===== src/rtl/mem_arbiter.sv =====
// mem_arbiter: shares one block memory between the D-cache (port 0) and I-cache (port 1).
// Define MEM_ARB_TIMEOUT_EN to abort grants whose memory ack never arrives.
module mem_arbiter #(
  parameter int ADDR_WIDTH = 32,
  parameter int DATA_WIDTH = 256,
  parameter int MAX_WAIT   = 4,
  parameter int TIMEOUT    = 64
) (
  input  logic                  clk_i,
  input  logic                  rst_i,
  input  logic                  req0_i,
  input  logic [ADDR_WIDTH-1:0] addr0_i,
  input  logic                  we0_i,
  input  logic [DATA_WIDTH-1:0] wdata0_i,
  output logic                  ack0_o,
  input  logic                  req1_i,
  input  logic [ADDR_WIDTH-1:0] addr1_i,
  input  logic                  we1_i,
  input  logic [DATA_WIDTH-1:0] wdata1_i,
  output logic                  ack1_o,
  output logic [DATA_WIDTH-1:0] rdata_o,
  output logic                  mem_req_o,
  output logic [ADDR_WIDTH-1:0] mem_addr_o,
  output logic                  mem_we_o,
  output logic [DATA_WIDTH-1:0] mem_wdata_o,
  input  logic                  mem_ack_i,
  input  logic [DATA_WIDTH-1:0] mem_rdata_i,
  output logic                  busy_o,
  output logic                  error_o
);

  localparam int WW =
    (MAX_WAIT < 1) ? 1 : $clog2(MAX_WAIT + 1);
  localparam logic [WW-1:0] WMAX = WW'(MAX_WAIT);

  if (TIMEOUT < 1) begin : g_bad_timeout
    $error("mem_arbiter: TIMEOUT must be >= 1");
  end

  typedef enum logic [1:0] {
    IDLE   = 2'd0,
    GRANT0 = 2'd1,
    GRANT1 = 2'd2
  } state_t;

  state_t                r_state;
  logic [WW-1:0]         r_wait;
  logic                  r_ack0;
  logic                  r_ack1;
  logic                  r_req;
  logic                  r_busy;
  logic                  r_we;
  logic [ADDR_WIDTH-1:0] r_addr;
  logic [DATA_WIDTH-1:0] r_wdata;
  logic [DATA_WIDTH-1:0] r_rdata;

  logic          w_pick0;
  logic          w_pick1;
  logic          w_done;
  logic          w_tmo;
  logic [WW-1:0] w_wait_inc;

  // Port 1 overrides port 0 only once it has lost MAX_WAIT times.
  assign w_pick1 = req1_i &
    (!req0_i | (r_wait >= WMAX));
  assign w_pick0 = req0_i & !w_pick1;
  assign w_done  = mem_ack_i | w_tmo;

  assign w_wait_inc = (r_wait >= WMAX) ?
    WMAX : r_wait + WW'(1);

`ifdef MEM_ARB_TIMEOUT_EN
  localparam int TW =
    (TIMEOUT < 2) ? 1 : $clog2(TIMEOUT);

  logic [TW-1:0] r_tcnt;
  logic          r_err;

  assign w_tmo = (r_state != IDLE) &&
    (r_tcnt == TW'(TIMEOUT - 1));

  always_ff @(posedge clk_i) begin
    if (!rst_i) begin
      r_tcnt <= '0;
      r_err  <= 1'b0;
    end else if (r_state == IDLE) begin
      r_tcnt <= '0;
    end else begin
      r_tcnt <= r_tcnt + TW'(1);
      if (w_tmo && !mem_ack_i)
        r_err <= 1'b1;
    end
  end

  assign error_o = r_err;
`else
  assign w_tmo   = 1'b0;
  assign error_o = 1'b0;
`endif

  always_ff @(posedge clk_i) begin
    if (!rst_i) begin
      r_state <= IDLE;
      r_wait  <= '0;
      r_ack0  <= 1'b0;
      r_ack1  <= 1'b0;
      r_req   <= 1'b0;
      r_busy  <= 1'b0;
      r_we    <= 1'b0;
      r_addr  <= '0;
      r_wdata <= '0;
      r_rdata <= '0;
    end else begin
      r_ack0 <= 1'b0;
      r_ack1 <= 1'b0;
      unique case (r_state)
        IDLE: begin
          if (w_pick0) begin
            r_state <= GRANT0;
            r_addr  <= addr0_i;
            r_we    <= we0_i;
            r_wdata <= wdata0_i;
            r_req   <= 1'b1;
            r_busy  <= 1'b1;
            if (req1_i)
              r_wait <= w_wait_inc;
          end else if (w_pick1) begin
            r_state <= GRANT1;
            r_addr  <= addr1_i;
            r_we    <= we1_i;
            r_wdata <= wdata1_i;
            r_req   <= 1'b1;
            r_busy  <= 1'b1;
            r_wait  <= '0;
          end
        end
        GRANT0, GRANT1: begin
          if (w_done) begin
            r_ack0  <= (r_state == GRANT0);
            r_ack1  <= (r_state == GRANT1);
            r_rdata <= mem_ack_i ?
              mem_rdata_i : '0;
            r_req   <= 1'b0;
            r_busy  <= 1'b0;
            r_state <= IDLE;
          end
        end
        default: r_state <= IDLE;
      endcase
    end
  end

  assign ack0_o      = r_ack0;
  assign ack1_o      = r_ack1;
  assign rdata_o     = r_rdata;
  assign mem_req_o   = r_req;
  assign mem_addr_o  = r_addr;
  assign mem_we_o    = r_we;
  assign mem_wdata_o = r_wdata;
  assign busy_o      = r_busy;

endmodule


===== config.mk =====
export PLATFORM = asap7
export DESIGN_NAME = mem_arbiter
export DESIGN_NICKNAME = d
export VERILOG_FILES = /design/src/rtl/mem_arbiter.sv
export SDC_FILE = /design/constraint.sdc
export NUM_CORES = 1
export LEC_CHECK = 0
export ABC_AREA = 1
export BUFFER_PORTS_ARGS = -buffer_cell BUFx4_ASAP7_75t_R
export CORE_AREA = 1 1 47.1 47.3
export CORNER = BC
export CTS_CLUSTER_SIZE = 14
export DETAILED_ROUTE_END_ITERATION = 16
export DIE_AREA = 0 0 48.1 48.3
export PLACE_DENSITY = 0.53
export SETUP_SLACK_MARGIN = 30.0
export SLEW_MARGIN = 0
export SYNTH_ARGS = -nofsm -noshare
export SYNTH_HDL_FRONTEND = slang
export SYNTH_SLANG_ARGS = --single-unit

===== constraint.sdc =====
# times in ps, capacitances in fF
create_clock -name clk_i -period 275 [get_ports clk_i]
set_input_delay 13.75 -clock clk_i [delete_from_list [all_inputs] [get_ports clk_i]]
set_output_delay 13.75 -clock clk_i [all_outputs]
set_load 0.5 [all_outputs]

===== asap7_excerpts/config.mk =====
# Some lines of asap7/config.mk
# The design's config.mk overrides what is set with ?=.
export DONT_USE_CELLS          = *x1p*_ASAP7* *xp*_ASAP7*
export DONT_USE_CELLS          += SDF* ICG*
export MIN_ROUTING_LAYER       ?= M2
export MIN_CLK_ROUTING_LAYER   ?= M4
export MAX_ROUTING_LAYER       ?= M7

===== asap7_excerpts/tech.lef =====
# Some lines of asap7/lef/asap7_tech_1x_201209.lef
LAYER M1
  TYPE ROUTING ;
  DIRECTION VERTICAL ;
  PITCH 0.036 ;
  WIDTH 0.018 ;
END M1
LAYER M2
  TYPE ROUTING ;
  DIRECTION HORIZONTAL ;
  WIDTH 0.018 ;
  PITCH 0.045 0.036 ;
END M2
LAYER M3
  TYPE ROUTING ;
  DIRECTION VERTICAL ;
  PITCH 0.036 ;
  WIDTH 0.018 ;
END M3
LAYER M4
  TYPE ROUTING ;
  DIRECTION HORIZONTAL ;
  PITCH 0.048 ;
  WIDTH 0.024 ;
END M4
LAYER M5
  TYPE ROUTING ;
  DIRECTION VERTICAL ;
  PITCH 0.048 ;
  WIDTH 0.024 ;
END M5
LAYER M6
  TYPE ROUTING ;
  DIRECTION HORIZONTAL ;
  PITCH 0.064 ;
  WIDTH 0.032 ;
END M6
LAYER M7
  TYPE ROUTING ;
  DIRECTION VERTICAL ;
  PITCH 0.064 ;
  WIDTH 0.032 ;
  TYPE ROUTING ;
  DIRECTION VERTICAL ;
END M7
# Some lines of asap7/lef/asap7sc7p5t_28_R_1x_220121a.lef
SITE asap7sc7p5t
  CLASS CORE ;
  SIZE 0.054 BY 0.270 ;
END asap7sc7p5t

===== asap7_excerpts/setRC.tcl =====
# Some lines of asap7/setRC.tcl
# kohm/um and fF/um, for estimates until the routed wires are extracted.
set_layer_rc -layer M2 -resistance 4.62311E-02 -capacitance 1.84542E-01
set_layer_rc -layer M3 -resistance 3.63251E-02 -capacitance 1.53955E-01
set_layer_rc -layer M4 -resistance 2.03083E-02 -capacitance 1.89434E-01
set_layer_rc -layer M5 -resistance 1.93005E-02 -capacitance 1.71593E-01
set_layer_rc -layer M6 -resistance 1.18619E-02 -capacitance 1.76146E-01
set_layer_rc -layer M7 -resistance 1.25311E-02 -capacitance 1.47030E-01
set_wire_rc -signal -resistance 3.23151E-02 -capacitance 1.73323E-01
set_wire_rc -clock -resistance 5.13971E-02 -capacitance 1.44549E-01

===== asap7_excerpts/cells.lib =====
/* Parts of the Liberty data used for synthesis and timing (excerpt, values as in the source). It
   holds, for a selection of cell families, the type with the most total area after synthesis (run
   1). Some cells of the worst setup path after synthesis (run 1) are included. Some of that path's
   arcs have their delay table, with only the index points near the path's slews and loads. Further
   tables are examples, with their first few index points only. Units and nominal conditions, the
   same in each file, are given once. Everything else is left out. */
/* asap7/lib/NLDM/asap7sc7p5t_AO_RVT_FF_nldm_211120.lib.gz */
library (asap7sc7p5t_AO_RVT_FF_nldm_211120) {
  delay_model : table_lookup;
  capacitive_load_unit (1,ff);
  leakage_power_unit : "1pW";
  time_unit : "1ps";
  voltage_unit : "1V";
  nom_temperature : 0;
  nom_voltage : 0.77;
  operating_conditions (PVT_0P77V_0C) {
    process : 1;
    temperature : 0;
    voltage : 0.77;
  }
  lu_table_template (delay_template_7x7_x1) {
    variable_1 : input_net_transition;
    variable_2 : total_output_net_capacitance;
  }
  cell (AOI21x1_ASAP7_75t_R) {
    area : 0.11664;
    leakage_power () {
      value : 80.7926;
    }
    pin (Y) {
      direction : output;
      function : "(!A1 * !B) + (!A2 * !B)";
      max_capacitance : 23.04;
      timing () {
        related_pin : "A2";
        timing_sense : negative_unate;
        timing_type : combinational;
        cell_rise (delay_template_7x7_x1) {
          index_1 ("5, 10, 20, 40");
          index_2 ("0.36, 0.72, 1.44, 2.88");
          values ( \
            "6.61904, 7.57595, 9.43794, 13.1391", \
            "7.76555, 8.77546, 10.6628, 14.3608", \
            "9.39493, 10.5845, 12.7651, 16.7629", \
            "11.7534, 13.1869, 15.8286, 20.4805" \
          );
        }
      }
    }
    pin (A1) {
      direction : input;
      capacitance : 1.23979;
    }
    pin (A2) {
      direction : input;
      capacitance : 1.08977;
    }
    pin (B) {
      direction : input;
      capacitance : 1.24162;
    }
  }
}
/* asap7/lib/NLDM/asap7sc7p5t_INVBUF_RVT_FF_nldm_220122.lib.gz */
library (asap7sc7p5t_INVBUF_RVT_FF_nldm_211120) {
  lu_table_template (delay_template_7x7_x1) {
    variable_1 : input_net_transition;
    variable_2 : total_output_net_capacitance;
  }
  cell (BUFx2_ASAP7_75t_R) {
    area : 0.0729;
    pin (Y) {
      direction : output;
      function : "A";
      max_capacitance : 92.16;
      timing () {
        related_pin : "A";
        timing_sense : positive_unate;
        timing_type : combinational;
        cell_fall (delay_template_7x7_x1) {
          index_1 ("20, 40");
          index_2 ("2.88, 5.76, 11.52");
          values ( \
            "20.3794, 24.1683, 31.066", \
            "25.2633, 29.1814, 36.1697" \
          );
        }
      }
    }
    pin (A) {
      direction : input;
      capacitance : 0.577042;
    }
  }
  cell (BUFx3_ASAP7_75t_R) {
    area : 0.08748;
    pin (Y) {
      direction : output;
      function : "A";
      max_capacitance : 92.16;
      timing () {
        related_pin : "A";
        timing_sense : positive_unate;
        timing_type : combinational;
        cell_fall (delay_template_7x7_x1) {
          index_1 ("10, 20");
          index_2 ("2.88, 5.76, 11.52");
          values ( \
            "15.4008, 18.1104, 22.91", \
            "18.4813, 21.196, 26.0084" \
          );
        }
      }
    }
    pin (A) {
      direction : input;
      capacitance : 0.693513;
    }
  }
  cell (INVx1_ASAP7_75t_R) {
    area : 0.04374;
    pin (Y) {
      direction : output;
      function : "!A";
      max_capacitance : 46.08;
      timing () {
        related_pin : "A";
        timing_sense : negative_unate;
        timing_type : combinational;
        cell_rise (delay_template_7x7_x1) {
          index_1 ("20, 40");
          index_2 ("0.72, 1.44");
          values ( \
            "8.68634, 11.5546", \
            "11.5826, 15.3862" \
          );
        }
      }
    }
    pin (A) {
      direction : input;
      capacitance : 0.683716;
    }
  }
}
/* asap7/lib/NLDM/asap7sc7p5t_OA_RVT_FF_nldm_211120.lib.gz */
library (asap7sc7p5t_OA_RVT_FF_nldm_211120) {
  cell (OAI21x1_ASAP7_75t_R) {
    area : 0.11664;
    leakage_power () {
      value : 91.5746;
    }
    pin (Y) {
      direction : output;
      function : "(!A1 * !A2) + (!B)";
      max_capacitance : 46.08;
    }
    pin (A1) {
      direction : input;
      capacitance : 1.23921;
    }
    pin (A2) {
      direction : input;
      capacitance : 1.07892;
    }
    pin (B) {
      direction : input;
      capacitance : 1.37889;
    }
  }
}
/* asap7/lib/NLDM/asap7sc7p5t_SIMPLE_RVT_FF_nldm_211120.lib.gz */
library (asap7sc7p5t_SIMPLE_RVT_FF_nldm_250407) {
  lu_table_template (delay_template_7x7) {
    variable_1 : input_net_transition;
    variable_2 : total_output_net_capacitance;
  }
  cell (NAND2x1_ASAP7_75t_R) {
    area : 0.08748;
    pin (Y) {
      direction : output;
      function : "(!A) + (!B)";
      max_capacitance : 46.08;
      timing () {
        related_pin : "B";
        timing_sense : negative_unate;
        timing_type : combinational;
        cell_fall (delay_template_7x7) {
          index_1 ("10, 20, 40");
          index_2 ("0.72, 1.44");
          values ( \
            "6.2146, 8.04685", \
            "7.52647, 9.95867", \
            "9.01385, 12.2779" \
          );
        }
      }
    }
    pin (A) {
      direction : input;
      capacitance : 1.07898;
    }
    pin (B) {
      direction : input;
      capacitance : 1.08055;
    }
  }
  cell (NOR2x1_ASAP7_75t_R) {
    area : 0.08748;
    cell_leakage_power : 45.8729;
    leakage_power () {
      value : 45.8729;
    }
    pin (Y) {
      direction : output;
      function : "(!A * !B)";
      max_capacitance : 46.08;
      timing () {
        related_pin : "B";
        timing_sense : negative_unate;
        timing_type : combinational;
        cell_fall (delay_template_7x7) {
          index_1 ("5, 10, 20");
          index_2 ("0.72, 1.44");
          values ( \
            "5.76459, 7.58798", \
            "7.09374, 9.07232", \
            "8.81029, 11.4265" \
          );
        }
      }
    }
    pin (A) {
      direction : input;
      capacitance : 1.08944;
    }
    pin (B) {
      direction : input;
      capacitance : 1.10419;
    }
  }
}
/* asap7/lib/NLDM/asap7sc7p5t_SEQ_RVT_FF_nldm_220123.lib */
library (asap7sc7p5t_SEQ_RVT_FF_nldm_220123) {
  lu_table_template (delay_template_7x7) {
    variable_1 : input_net_transition;
    variable_2 : total_output_net_capacitance;
  }
  power_lut_template (passive_power_template_7x1) {
    variable_1 : input_transition_time;
  }
  cell (DFFHQNx1_ASAP7_75t_R) {
    area : 0.2916;
    leakage_power () {
      value : 150.698;
    }
    pin (QN) {
      direction : output;
      function : "IQN";
      max_capacitance : 46.08;
      timing () {
        related_pin : "CLK";
        timing_sense : non_unate;
        timing_type : rising_edge;
        cell_fall (delay_template_7x7) {
          index_1 ("5, 10");
          index_2 ("1.44, 2.88, 5.76");
          values ( \
            "35.789, 41.5655, 50.4255", \
            "37.3171, 43.095, 51.954" \
          );
        }
      }
    }
    pin (CLK) {
      direction : input;
      capacitance : 0.52201;
      internal_power () {
        when : "(!D * !QN)";
        fall_power (passive_power_template_7x1) {
          index_1 ("5, 10, 20");
          values ( \
            "0.729938, 0.724046, 0.718802" \
          );
        }
      }
    }
    pin (D) {
      direction : input;
      capacitance : 0.62135;
    }
    ff (IQN,IQNN) {
      clocked_on : "CLK";
      next_state : "!D";
    }
  }
}

The excerpt's cells in the synthesized netlist (run 1)
Instances and area
  DFFHQNx1: count 553, area 161.255 um^2
  NOR2x1: count 806, area 70.509 um^2
  AOI21x1: count 581, area 67.768 um^2
  OAI21x1: count 547, area 63.802 um^2
  INVx1: count 848, area 37.092 um^2
  NAND2x1: count 293, area 25.632 um^2
  BUFx2: count 175, area 12.758 um^2
  BUFx3: count 87, area 7.611 um^2
  types not in the excerpt (15): count 38, area 4.884 um^2
  total: count 3928, area 451.309 um^2

Slew, load and delay along the worst setup path after synthesis (run 1)
OpenSTA, ideal clock, no wires.
Start of the path
  path type: register to register
  clock arrival at the launching flip-flop: 0.0 ps
Arcs
  DFFHQNx1: pins CLK to QN, transitions rise to fall, input transition 0.0 ps, output load 2.48 fF, cell delay 38.4 ps
  INVx1: pins A to Y, transitions fall to rise, input transition 22.7 ps, output load 1.08 fF, cell delay 10.6 ps
  NAND2x1: pins B to Y, transitions rise to fall, input transition 12.6 ps, output load 1.25 fF, cell delay 8.0 ps
  BUFx3: pins A to Y, transitions fall to fall, input transition 10.1 ps, output load 5.88 fF, cell delay 18.3 ps
  BUFx3: pins A to Y, transitions fall to fall, input transition 13.0 ps, output load 10.38 fF, cell delay 22.9 ps
  BUFx2: pins A to Y, transitions fall to fall, input transition 20.2 ps, output load 10.90 fF, cell delay 30.4 ps
  AOI21x1: pins A2 to Y, transitions fall to rise, input transition 29.8 ps, output load 1.10 fF, cell delay 13.1 ps
  NOR2x1: pins B to Y, transitions rise to fall, input transition 15.6 ps, output load 1.09 fF, cell delay 9.2 ps
  AOI21x1: pins A2 to Y, transitions fall to rise, input transition 11.4 ps, output load 0.62 fF, cell delay 8.7 ps
End of the path
  arrival time: 159.6 ps
  required time: 260.1 ps
  setup slack: 100.5 ps

==> results of run 1 <==
kinds of logic after synthesis:
| group | after synthesis | share of synthesized area, % |
|---|---|---|
| compound gates | 1130 | 29.2 |
| xor+xnor | 3 | 0.107 |
| buf+inv | 1131 | 13.3 |
| flops | 553 | 35.7 |
| other cells | 1 | 0.00969 |
| simple gates | 1110 | 21.6 |
sequential cells by signal, summed over array words and instances (netlist names):
name and flops:
mem_addr_o 32, ack1_o 1, r_state 2, r_wait 3, ack0_o 1, busy_o 1
mem_we_o 1, rdata_o 256, mem_wdata_o 256
worst max-delay path by stage:
stage / end / from / depth (start not counted)
final: rdata_o[96] / r_state[1] / 6
after global routing: rdata_o[96] / r_state[1] / 6
after CTS: rdata_o[113] / r_state[0] / 8
after detailed placement: mem_wdata_o[251] / req0_i / 7
after global placement: mem_wdata_o[251] / req0_i / 7
after floorplan: mem_wdata_o[232] / r_wait[2] / 8
placed cells by master, fill, tap and decap left out, types with 2 or more instances in the layout:
| cell | n |
|---|---|
| INVx1 | 848 |
| AOI21x1 | 581 |
| BUFx4f | 3 |
| NOR2x1 | 794 |
| BUFx16f | 6 |
| CKINVDCx12 | 2 |
| BUFx6f | 59 |
| AND4x1 | 2 |
| BUFx24 | 43 |
| NAND2x2 | 3 |
| BUFx3 | 79 |
| NAND2x1 | 291 |
| DFFHQNx1 | 551 |
| BUFx4 | 1385 |
| NOR2x2 | 14 |
| OAI21x1 | 547 |
| DFFHQNx2 | 2 |
| XOR2x2 | 2 |
| BUFx2 | 2495 |
| NAND3x1 | 2 |
area by class of cell:
type                    instances  area share, %
clock buffers                  48           2.41
clock inverters                 4          0.122
repair buffers               4025           42.5
flip-flops and latches        553           20.1
inverters                     849           4.63
well taps                     428           1.55
multi-input cells            2243           28.7
tie cells                       1        0.00545
worst register-to-register path, delay by kind of cell (launching register included):
kind | cells | stage delay [ps]
AND/OR/NAND/NOR | 3 | 96
buffers and inverters | 2 | 54
flip-flops | 1 | 49
XOR/XNOR | 1 | 31
stage by stage:
stage | util (%) | setup WS [ps] | power, mW
final | 37.8 | 33.5 | 11.0
after detailed placement | 28.2 | 36.4 | 6.81
after CTS | 33.0 | 36.5 | 10.6
after floorplan | - | 100 | 5.45
after global placement | 28.2 | 38.4 | 6.80
after global routing | 37.8 | 13.3 | 11.4
per-layer routing:
metal | GRT usage (%) | wire length, um
M7 | 0 | 2
M6 | 0 | 4
M5 | 6.12 | 1890
M4 | 5.96 | 2770
M3 | 17.4 | 8950
M2 | 21.0 | 7340
power by group through the flow:
| stage | Sequential [mW] | Combinational [mW] | Clock [mW] |
|---|---|---|---|
| floorplan | 3.67 | 1.78 | 0 |
| global placement | 3.68 | 3.12 | 0 |
| detailed placement | 3.68 | 3.13 | 0 |
| CTS | 3.59 | 3.53 | 3.49 |
| global route | 3.60 | 4.22 | 3.57 |
| finish | 3.59 | 4.03 | 3.43 |
timing repair:
item | 4_1_cts | 5_1_grt
hold buffers | 1132 | 1360
resized for setup | 0 | 20
setup endpoints to repair | 0 | 85
hold endpoints to repair | 553 | 475
setup buffers | 0 | 3
==> impl_metrics.csv, run 1 <==
group,metric,value,unit
critical_path,r2r-end,"rdata_o[96]",
clocking,clk_latency,72,ps
sta,slew_viol_final,0,
finish,final_cells,8151,
sta,rsz0062_at_grt,"true",
pwr,p_clk_share,31.0,%
floorplan,core_area,0.00213,sq mm
logic_synthesis,synth.area.top_cells,"DFFHQNx1, NOR2x1, AOI21x1",
pwr,switching_share,29.4,%
finish,area_growth,78.0,%
placed_design,placed_cells,5603,
pwr,ir_drop,0.00642,V
placed_design,place.gp.congestion,0.622,
critical_path,critPathMaxStageDelay,49,ps
clocking,cts_root_buf,"BUFx16f",
sta,fin_crit_sh,87.8,%
logic_synthesis,synth_nets,4767,
placed_design,placed_area,600,sq um
critical_path,path_cells,"XNOR2x2 > NOR2x2 > BUFx24 > NOR2x2 > NOR2x1 > BUFx2",
critical_path,cpMaxStageDelayCell,"DFFHQNx2",
route,firstDrtPassIters,5,
critical_path,critical_path_class,"reg -> reg",
logic_synthesis,async_flop_share,0,%
pwr,combPwrFrac,36.4,%
min_path,min_path_cells,5,
grt,grt_pass1_vias,41089,
logic_synthesis,synth_area,451,sq um
critical_path,cp-start-kind,"flop",
finish,fillers,10446,
finish,fin_nets,8557,
logic_synthesis,yosysMostFrequentCell,"INVx1",
clocking,tritoncts,"done",
floorplan,io_pins,1389,
grt,grt_usage,10.1,%
grt,grt_pass1_wl,27700,um
route,drt-wirelength-per-cell,2.57,um
finish,n_antenna_cell,0,
sta,slew_headroom,30.3,%
placed_design,place_hpwl,16200,um
sta,setup_violations,0,
route,viasPerCell,6.01,
min_path,hp-start,"wdata1_i[109]",
clocking,cts-buffers-inserted,45,
sta,hold_slack,-31.7,ps
min_path,hp-class,"in -> reg",
critical_path,critPathBufInv,2,
clocking,cts_buffer_depth,3,
placed_design,io_buffers,1387,
finish,finish.instance_area,803,sq um
outcome,violations,"negative hold slack",
logic_synthesis,synthTopCellsByCount,"INVx1, NOR2x1, AOI21x1, DFFHQNx1, OAI21x1",
floorplan,start_util,21.2,%
logic_synthesis,synth_top_area_share,35.7,%
logic_synthesis,syn_inst,3928,
sta,worstMarginPinSlew,223,ps
critical_path,rrSetupSlack,33,ps
logic_synthesis,yosysSeqAreaShare,35.7,%
pwr,p_sw,3.25,mW
critical_path,cp.arrival,302,ps
sta,finalClockSkew,7.26,ps
floorplan,die_y,48.3,um
sta,fin_crit,242,ps
job,drv_cap,0,
floorplan,dieArea,0.00232,sq mm
critical_path,reg2reg_from,"r_state[1]",
critical_path,end_kind,"flop",
route,route.final.wire_length,21000,um
pwr,power_leakage,485,nW
clocking,clkSinkCount,553,
pwr,p_int,7.79,mW
floorplan,fp.dieW,48.1,um
critical_path,cpMostUsedCell,"NOR2x2",
clocking,clk_pin_slew,14,ps
min_path,whs_endpoint,"mem_wdata_o[109]",
sta,setup_tns,0,ps
critical_path,cpLargestDelayFamily,"flip-flops",
grt,overflow,0,
sta,max_freq,4140,MHz
logic_synthesis,synth_flop_cell,"DFFHQNx1",
grt,grt_start_max_net_pins,68,
floorplan,rows,171,
route,via_count,49017,
logic_synthesis,ys_types,23,
logic_synthesis,yosysTopAreaCell,"DFFHQNx1",
pwr,seqPwrFrac,32.5,%
logic_synthesis,synth_seq_cells,553,
critical_path,required,336,ps
route,antenna_left,0,
route,drcViolationCount,0,
finish,layout.area.seq,161,sq um
route,drtIter0Drc,554,
critical_path,worstRegToRegCells,6,
sta,hold_viol,284,
finish,layout-drive-gt1-share,53.1,%
critical_path,cp_max_fo,57,
logic_synthesis,synth_area_per_cell,0.115,sq um
clocking,h-tree-depth,2,
outcome,outcome,"complete, but fails checks",
finish,multi_input_area,231,sq um
pwr,powerDensity,13800,mW/mm^2
logic_synthesis,ys_warn_count,1,
(Power assumes the default switching activity.)
==> run 2, diff against run 1 <==
--- a/config.mk
+++ b/config.mk
@@ -12,7 +12,7 @@
 export CTS_CLUSTER_SIZE = 14
 export DETAILED_ROUTE_END_ITERATION = 16
 export DIE_AREA = 0 0 48.1 48.3
-export PLACE_DENSITY = 0.53
+export PLACE_DENSITY_LB_ADDON = 0.25
 export SETUP_SLACK_MARGIN = 30.0
 export SLEW_MARGIN = 0
 export SYNTH_ARGS = -nofsm -noshare
==> impl_metrics.csv, run 2 (synthesis gave the netlist of run 1 again) <==
group,metric,value,unit
outcome,outcome,"complete, but fails checks",
outcome,violations,"negative hold slack",
clocking,cts-buffers-inserted,45,
finish,area_growth,78.0,%
clocking,cts_root_buf,"BUFx16f",
clocking,clk_latency,76,ps
placed_design,placed_area,598,sq um
sta,max_freq,4030,MHz
floorplan,fp.dieW,48.1,um
finish,mostFrequentLayoutCell,"BUFx2",
floorplan,rows,171,
route,route.final.wire_length,20800,um
critical_path,end_kind,"flop",
finish,multi_input_area,230,sq um
route,viasPerCell,6.01,
grt,grt_usage,9.97,%
route,antenna_left,0,
grt,grt_start_max_net_pins,84,
pwr,powerDensity,13800,mW/mm^2
floorplan,dieArea,0.00232,sq mm
sta,hold_slack,-33.7,ps
floorplan,die_y,48.3,um
finish,layout-drive-gt1-share,53.0,%
pwr,ir_drop,0.00677,V
sta,setup_violations,0,
min_path,hp-class,"in -> reg",
critical_path,critical_path_class,"reg -> reg",
placed_design,place_hpwl,15900,um
floorplan,start_util,21.2,%
clocking,clkSinkCount,553,
critical_path,required,337,ps
placed_design,dp_slack,24.8,ps
route,drtIter0Drc,478,
sta,fin_crit_sh,90.3,%
route,firstDrtPassIters,4,
clocking,cts_buffer_depth,3,
job,drv_cap,0,
sta,finalWorstSetupSlack,26.6,ps
sta,setup_tns,0,ps
placed_design,place.gp.congestion,0.601,
finish,final_cell_mix,"BUFx2, BUFx4, INVx1",
sta,slew_viol_final,0,
route,via_count,48964,
clocking,clk_pin_slew,12,ps
grt,grt_pass1_vias,40571,
grt,grt_pass1_wl,27400,um
sta,hold_viol,301,
route,drt-wirelength-per-cell,2.56,um
pwr,power,11.1,mW
sta,rsz0062_at_grt,"true",
placed_design,io_buffers,1387,
route,drcViolationCount,0,
sta,worstMarginPinSlew,233,ps
critical_path,cp-start-kind,"flop",
clocking,h-tree-depth,2,
finish,final_core_util,37.8,%
sta,slew_headroom,27.3,%
floorplan,io_pins,1389,
grt,overflow,0,
finish,layout.area.seq,161,sq um
sta,fin_crit,248,ps
pwr,power_leakage,484,nW
finish,fillers,10618,
finish,n_antenna_cell,0,
critical_path,cp_max_fo,52,
finish,finish.instance_area,803,sq um
clocking,tritoncts,"done",
critical_path,cp.arrival,310,ps
sta,finalClockSkew,9.60,ps
finish,fin_nets,8553,
floorplan,core_area,0.00213,sq mm
-- run 2: changes by cell type in the layout (fill, tap and decap cells not counted), moves of 2 or more --
cell,delta
BUFx2,-7
BUFx24,+3
BUFx16f,+2
BUFx6f,-17
BUFx4f,-2
BUFx3,+12
NOR2x1,+9
NOR2x2,-9
-- run 2: critical path, cell delays in order, from the launching register on --
cell and delay (ps):
DFFHQNx2 47, BUFx3 16, BUFx6f 12, XNOR2x2 26, NOR2x2 14, BUFx10 25, NOR2x1 23, NOR2x1 11
-- run 2: stage by stage --
step	cells	hold WS [ps]
5_1_grt	8145	-42.5
3_5_place_dp	5583	35.9
6_report	8145	-33.7
2_1_floorplan	3928	14.4
4_1_cts	6768	-58.0
3_3_place_gp	5583	35.4
-- run 2: where the power goes --
group          internal, mW  switching [mW]
logic                  2.13            1.86
registers              3.50          0.0868
clock network          2.20            1.28
total                  7.84            3.23
-- run 2: timing repair --
action | in CTS | in global routing
setup buffers | 5 | 14
endpoints found under the setup margin | 39 | 137
cloned | 0 | 4
gates resized for setup | 2 | 7
hold buffers | 1130 | 1358
pin swaps | 1 | 4
endpoints found under the hold margin | 553 | 529
-- run 2: cell type report --
| cell class | count | area share [%] |
|---|---|---|
| sequential | 553 | 20.1 |
| multi-input combinational | 2244 | 28.7 |
| clock inverter | 3 | 0.111 |
| inverter | 849 | 4.63 |
| tie | 1 | 0.00545 |
| tap | 428 | 1.55 |
| clock buffer | 47 | 2.46 |
| timing repair buffer | 4020 | 42.5 |
-- run 2: worst paths after layout --
check,slack (ps),startpoint,depth (start not counted),endpoint
min,-34,wdata1_i[224],5,mem_wdata_o[224]
max,27,r_state[1],7,rdata_o[200]
min reg2reg,39,r_wait[2],1,r_wait[2]
max reg2reg,27,r_state[1],7,rdata_o[200]
-- run 2: metal layers --
layer | wire length [um] | part of all wire, % | global-route usage (%) | up-vias
M1 | - | - | - | 19364
M2 | 7540 | 36 | 21.1 | 25692
M3 | 9030 | 43 | 17.4 | 2962
M4 | 2580 | 12 | 5.68 | 934
M5 | 1660 | 8.0 | 5.32 | 8
M6 | 0 | 0 | 0.0343 | 4
M7 | 0 | 0 | 0.0499 | -
==> run 3, diff against run 2 <==
==> constraint.sdc (replaced) <==
# times in ps, capacitances in fF
create_clock -name clk_i -period 275 [get_ports clk_i]
set_input_delay 55 -clock clk_i [delete_from_list [all_inputs] [get_ports clk_i]]
set_output_delay 55 -clock clk_i [all_outputs]
set_load 0.5 [all_outputs]
==> impl_metrics.csv, run 3 (synthesis gave the netlist of run 1 again) <==
group,metric,value,unit
finish,fillers,10539,
clocking,h-tree-depth,2,
route,viasPerCell,6.30,
placed_design,io_buffers,1387,
sta,fin_crit,234,ps
min_path,hp-class,"in -> reg",
clocking,tritoncts,"done",
min_path,min_path_cells,5,
floorplan,rows,171,
clocking,cts_root_buf,"BUFx16f",
floorplan,fp.dieW,48.1,um
route,drtIter0Drc,409,
critical_path,cpMostUsedCell,"BUFx6f",
critical_path,cp_max_fo,26,
placed_design,place.gp.congestion,0.603,
critical_path,cpMaxStageDelayCell,"DFFHQNx1",
grt,overflow,0,
finish,final_cells,6848,
finish,area_growth,57.1,%
route,highest_layer,"M7",
placed_design,place_hpwl,16100,um
clocking,clk_latency,77,ps
floorplan,core_area,0.00213,sq mm
outcome,outcome,"completed",
sta,finalWorstSetupSlack,40.5,ps
critical_path,path_cells,"INVx1 > NAND2x2 > AND2x6 > BUFx6f > BUFx6f > NAND2x1 > AOI21x1 > BUFx2",
finish,fin_nets,7257,
critical_path,cp-start-kind,"flop",
critical_path,critPathMaxStageDelay,44,ps
clocking,cts-buffers-inserted,45,
critical_path,required,343,ps
sta,finalClockSkew,11.3,ps
grt,grt_pass1_wl,27400,um
sta,worstMarginPinSlew,185,ps
sta,slew_viol_final,0,
finish,n_antenna_cell,0,
job,drv_cap,0,
critical_path,cp.arrival,303,ps
sta,setup_violations,0,
grt,grt_usage,9.93,%
route,wl_m4,2510,um
route,route.final.wire_length,19800,um
clocking,clk_pin_slew,13,ps
finish,mostFrequentLayoutCell,"BUFx4",
sta,hold_viol,0,
finish,final_cell_mix,"BUFx4, BUFx2, INVx1",
critical_path,critical_path_class,"reg -> reg",
sta,slew_headroom,42.3,%
route,antenna_left,0,
placed_design,dp_slack,-2.72,ps
route,wl_m2,7390,um
floorplan,die_y,48.3,um
pwr,power_leakage,424,nW
floorplan,io_pins,1389,
sta,max_freq,4260,MHz
critical_path,worstRegToRegCells,8,
route,drcViolationCount,0,
route,drt-wirelength-per-cell,2.89,um
route,m3_length,8200,um
finish,layout-drive-gt1-share,43.4,%
pwr,ir_drop,0.00868,V
route,via_count,43141,
grt,grt_pass1_vias,40872,
sta,fin_crit_sh,85.3,%
critical_path,end_kind,"flop",
clocking,clkSinkCount,553,
route,firstDrtPassIters,4,
clocking,cts_buffer_depth,3,
floorplan,dieArea,0.00232,sq mm
grt,grt_start_max_net_pins,52,
sta,rsz0062_at_grt,"true",
pwr,powerDensity,15000,mW/mm^2
floorplan,start_util,21.2,%
placed_design,placed_cells,5648,
[run 3: cell types whose count changed in the layout (fill, tap and decap cells not counted), sizes merged]
| cell | before | now |
|---|---|---|
| CKINVDC | 2 | 1 |
| BUF | 4067 | 2773 |
| AND2 | 3 | 2 |
| INV | 850 | 849 |
[run 3: final cells by class]
type                            instances  area (sq um)  area share, %
Clock buffer                           48          20.1           2.83
Clock inverter                          1         0.379         0.0535
Inverter                              849          37.2           5.25
Multi-Input combinational cell       2243           230           32.4
Sequential cell                       553           161           22.7
Tap cell                              428          12.5           1.76
Tie cell                                1        0.0437        0.00617
Timing Repair Buffer                 2725           248           34.9
[run 3: per-stage QoR]
step	power, mW	setup TNS, ps	utilization (%)	hold slack (ps)	area, sq um
CTS	10.7	0	33.3	-2.52	708
finish	10.6	0	33.3	9.81	709
global route	10.9	0	33.3	0.629	709
detailed placement	6.81	-61.7	28.4	40.6	604
floorplan	5.45	0	-	37.4	451
global placement	6.81	0	28.4	40.0	604
[run 3: worst max-delay path, delay by kind of cell (launching register included)]
| family | cells | cell delay (ps) |
|---|---|---|
| DFF | 1 | 44 |
| AOI/OAI and AO/OA | 1 | 11 |
| buffers and inverters | 4 | 71 |
| and+or+nand+nor | 3 | 75 |
[run 3: what timing repair did]
action / CTS / global route
endpoints found under the setup margin: 0 / 160
resized for setup: 0 / 6
hold buffers: 1140 / 0
setup buffers: 0 / 11
hold endpoints to repair: 547 / 0
[run 3: final timing paths]
| path | endpoint | start | slack, ps |
|---|---|---|---|
| worst min-delay path | mem_wdata_o[225] | wdata1_i[225] | 10 |
| worst min register to register | r_wait[2] | r_wait[2] | 41 |
| worst max register to register | mem_wdata_o[215] | r_wait[2] | 41 |
| worst max-delay path | mem_wdata_o[215] | r_wait[2] | 41 |
[run 3: power by group]
group	switching [mW]	internal, mW
logic	1.74	1.80
registers	0.0881	3.51
clock network	1.26	2.22
total	3.09	7.53
[run 3: per-layer routing]
| layer | global-route usage (%) | vias up |
|---|---|---|
| M7 | 0 | - |
| M6 | 0 | 4 |
| M5 | 4.59 | 12 |
| M4 | 5.54 | 928 |
| M3 | 17.7 | 2614 |
| M2 | 21.4 | 22813 |
| M1 | - | 16770 |
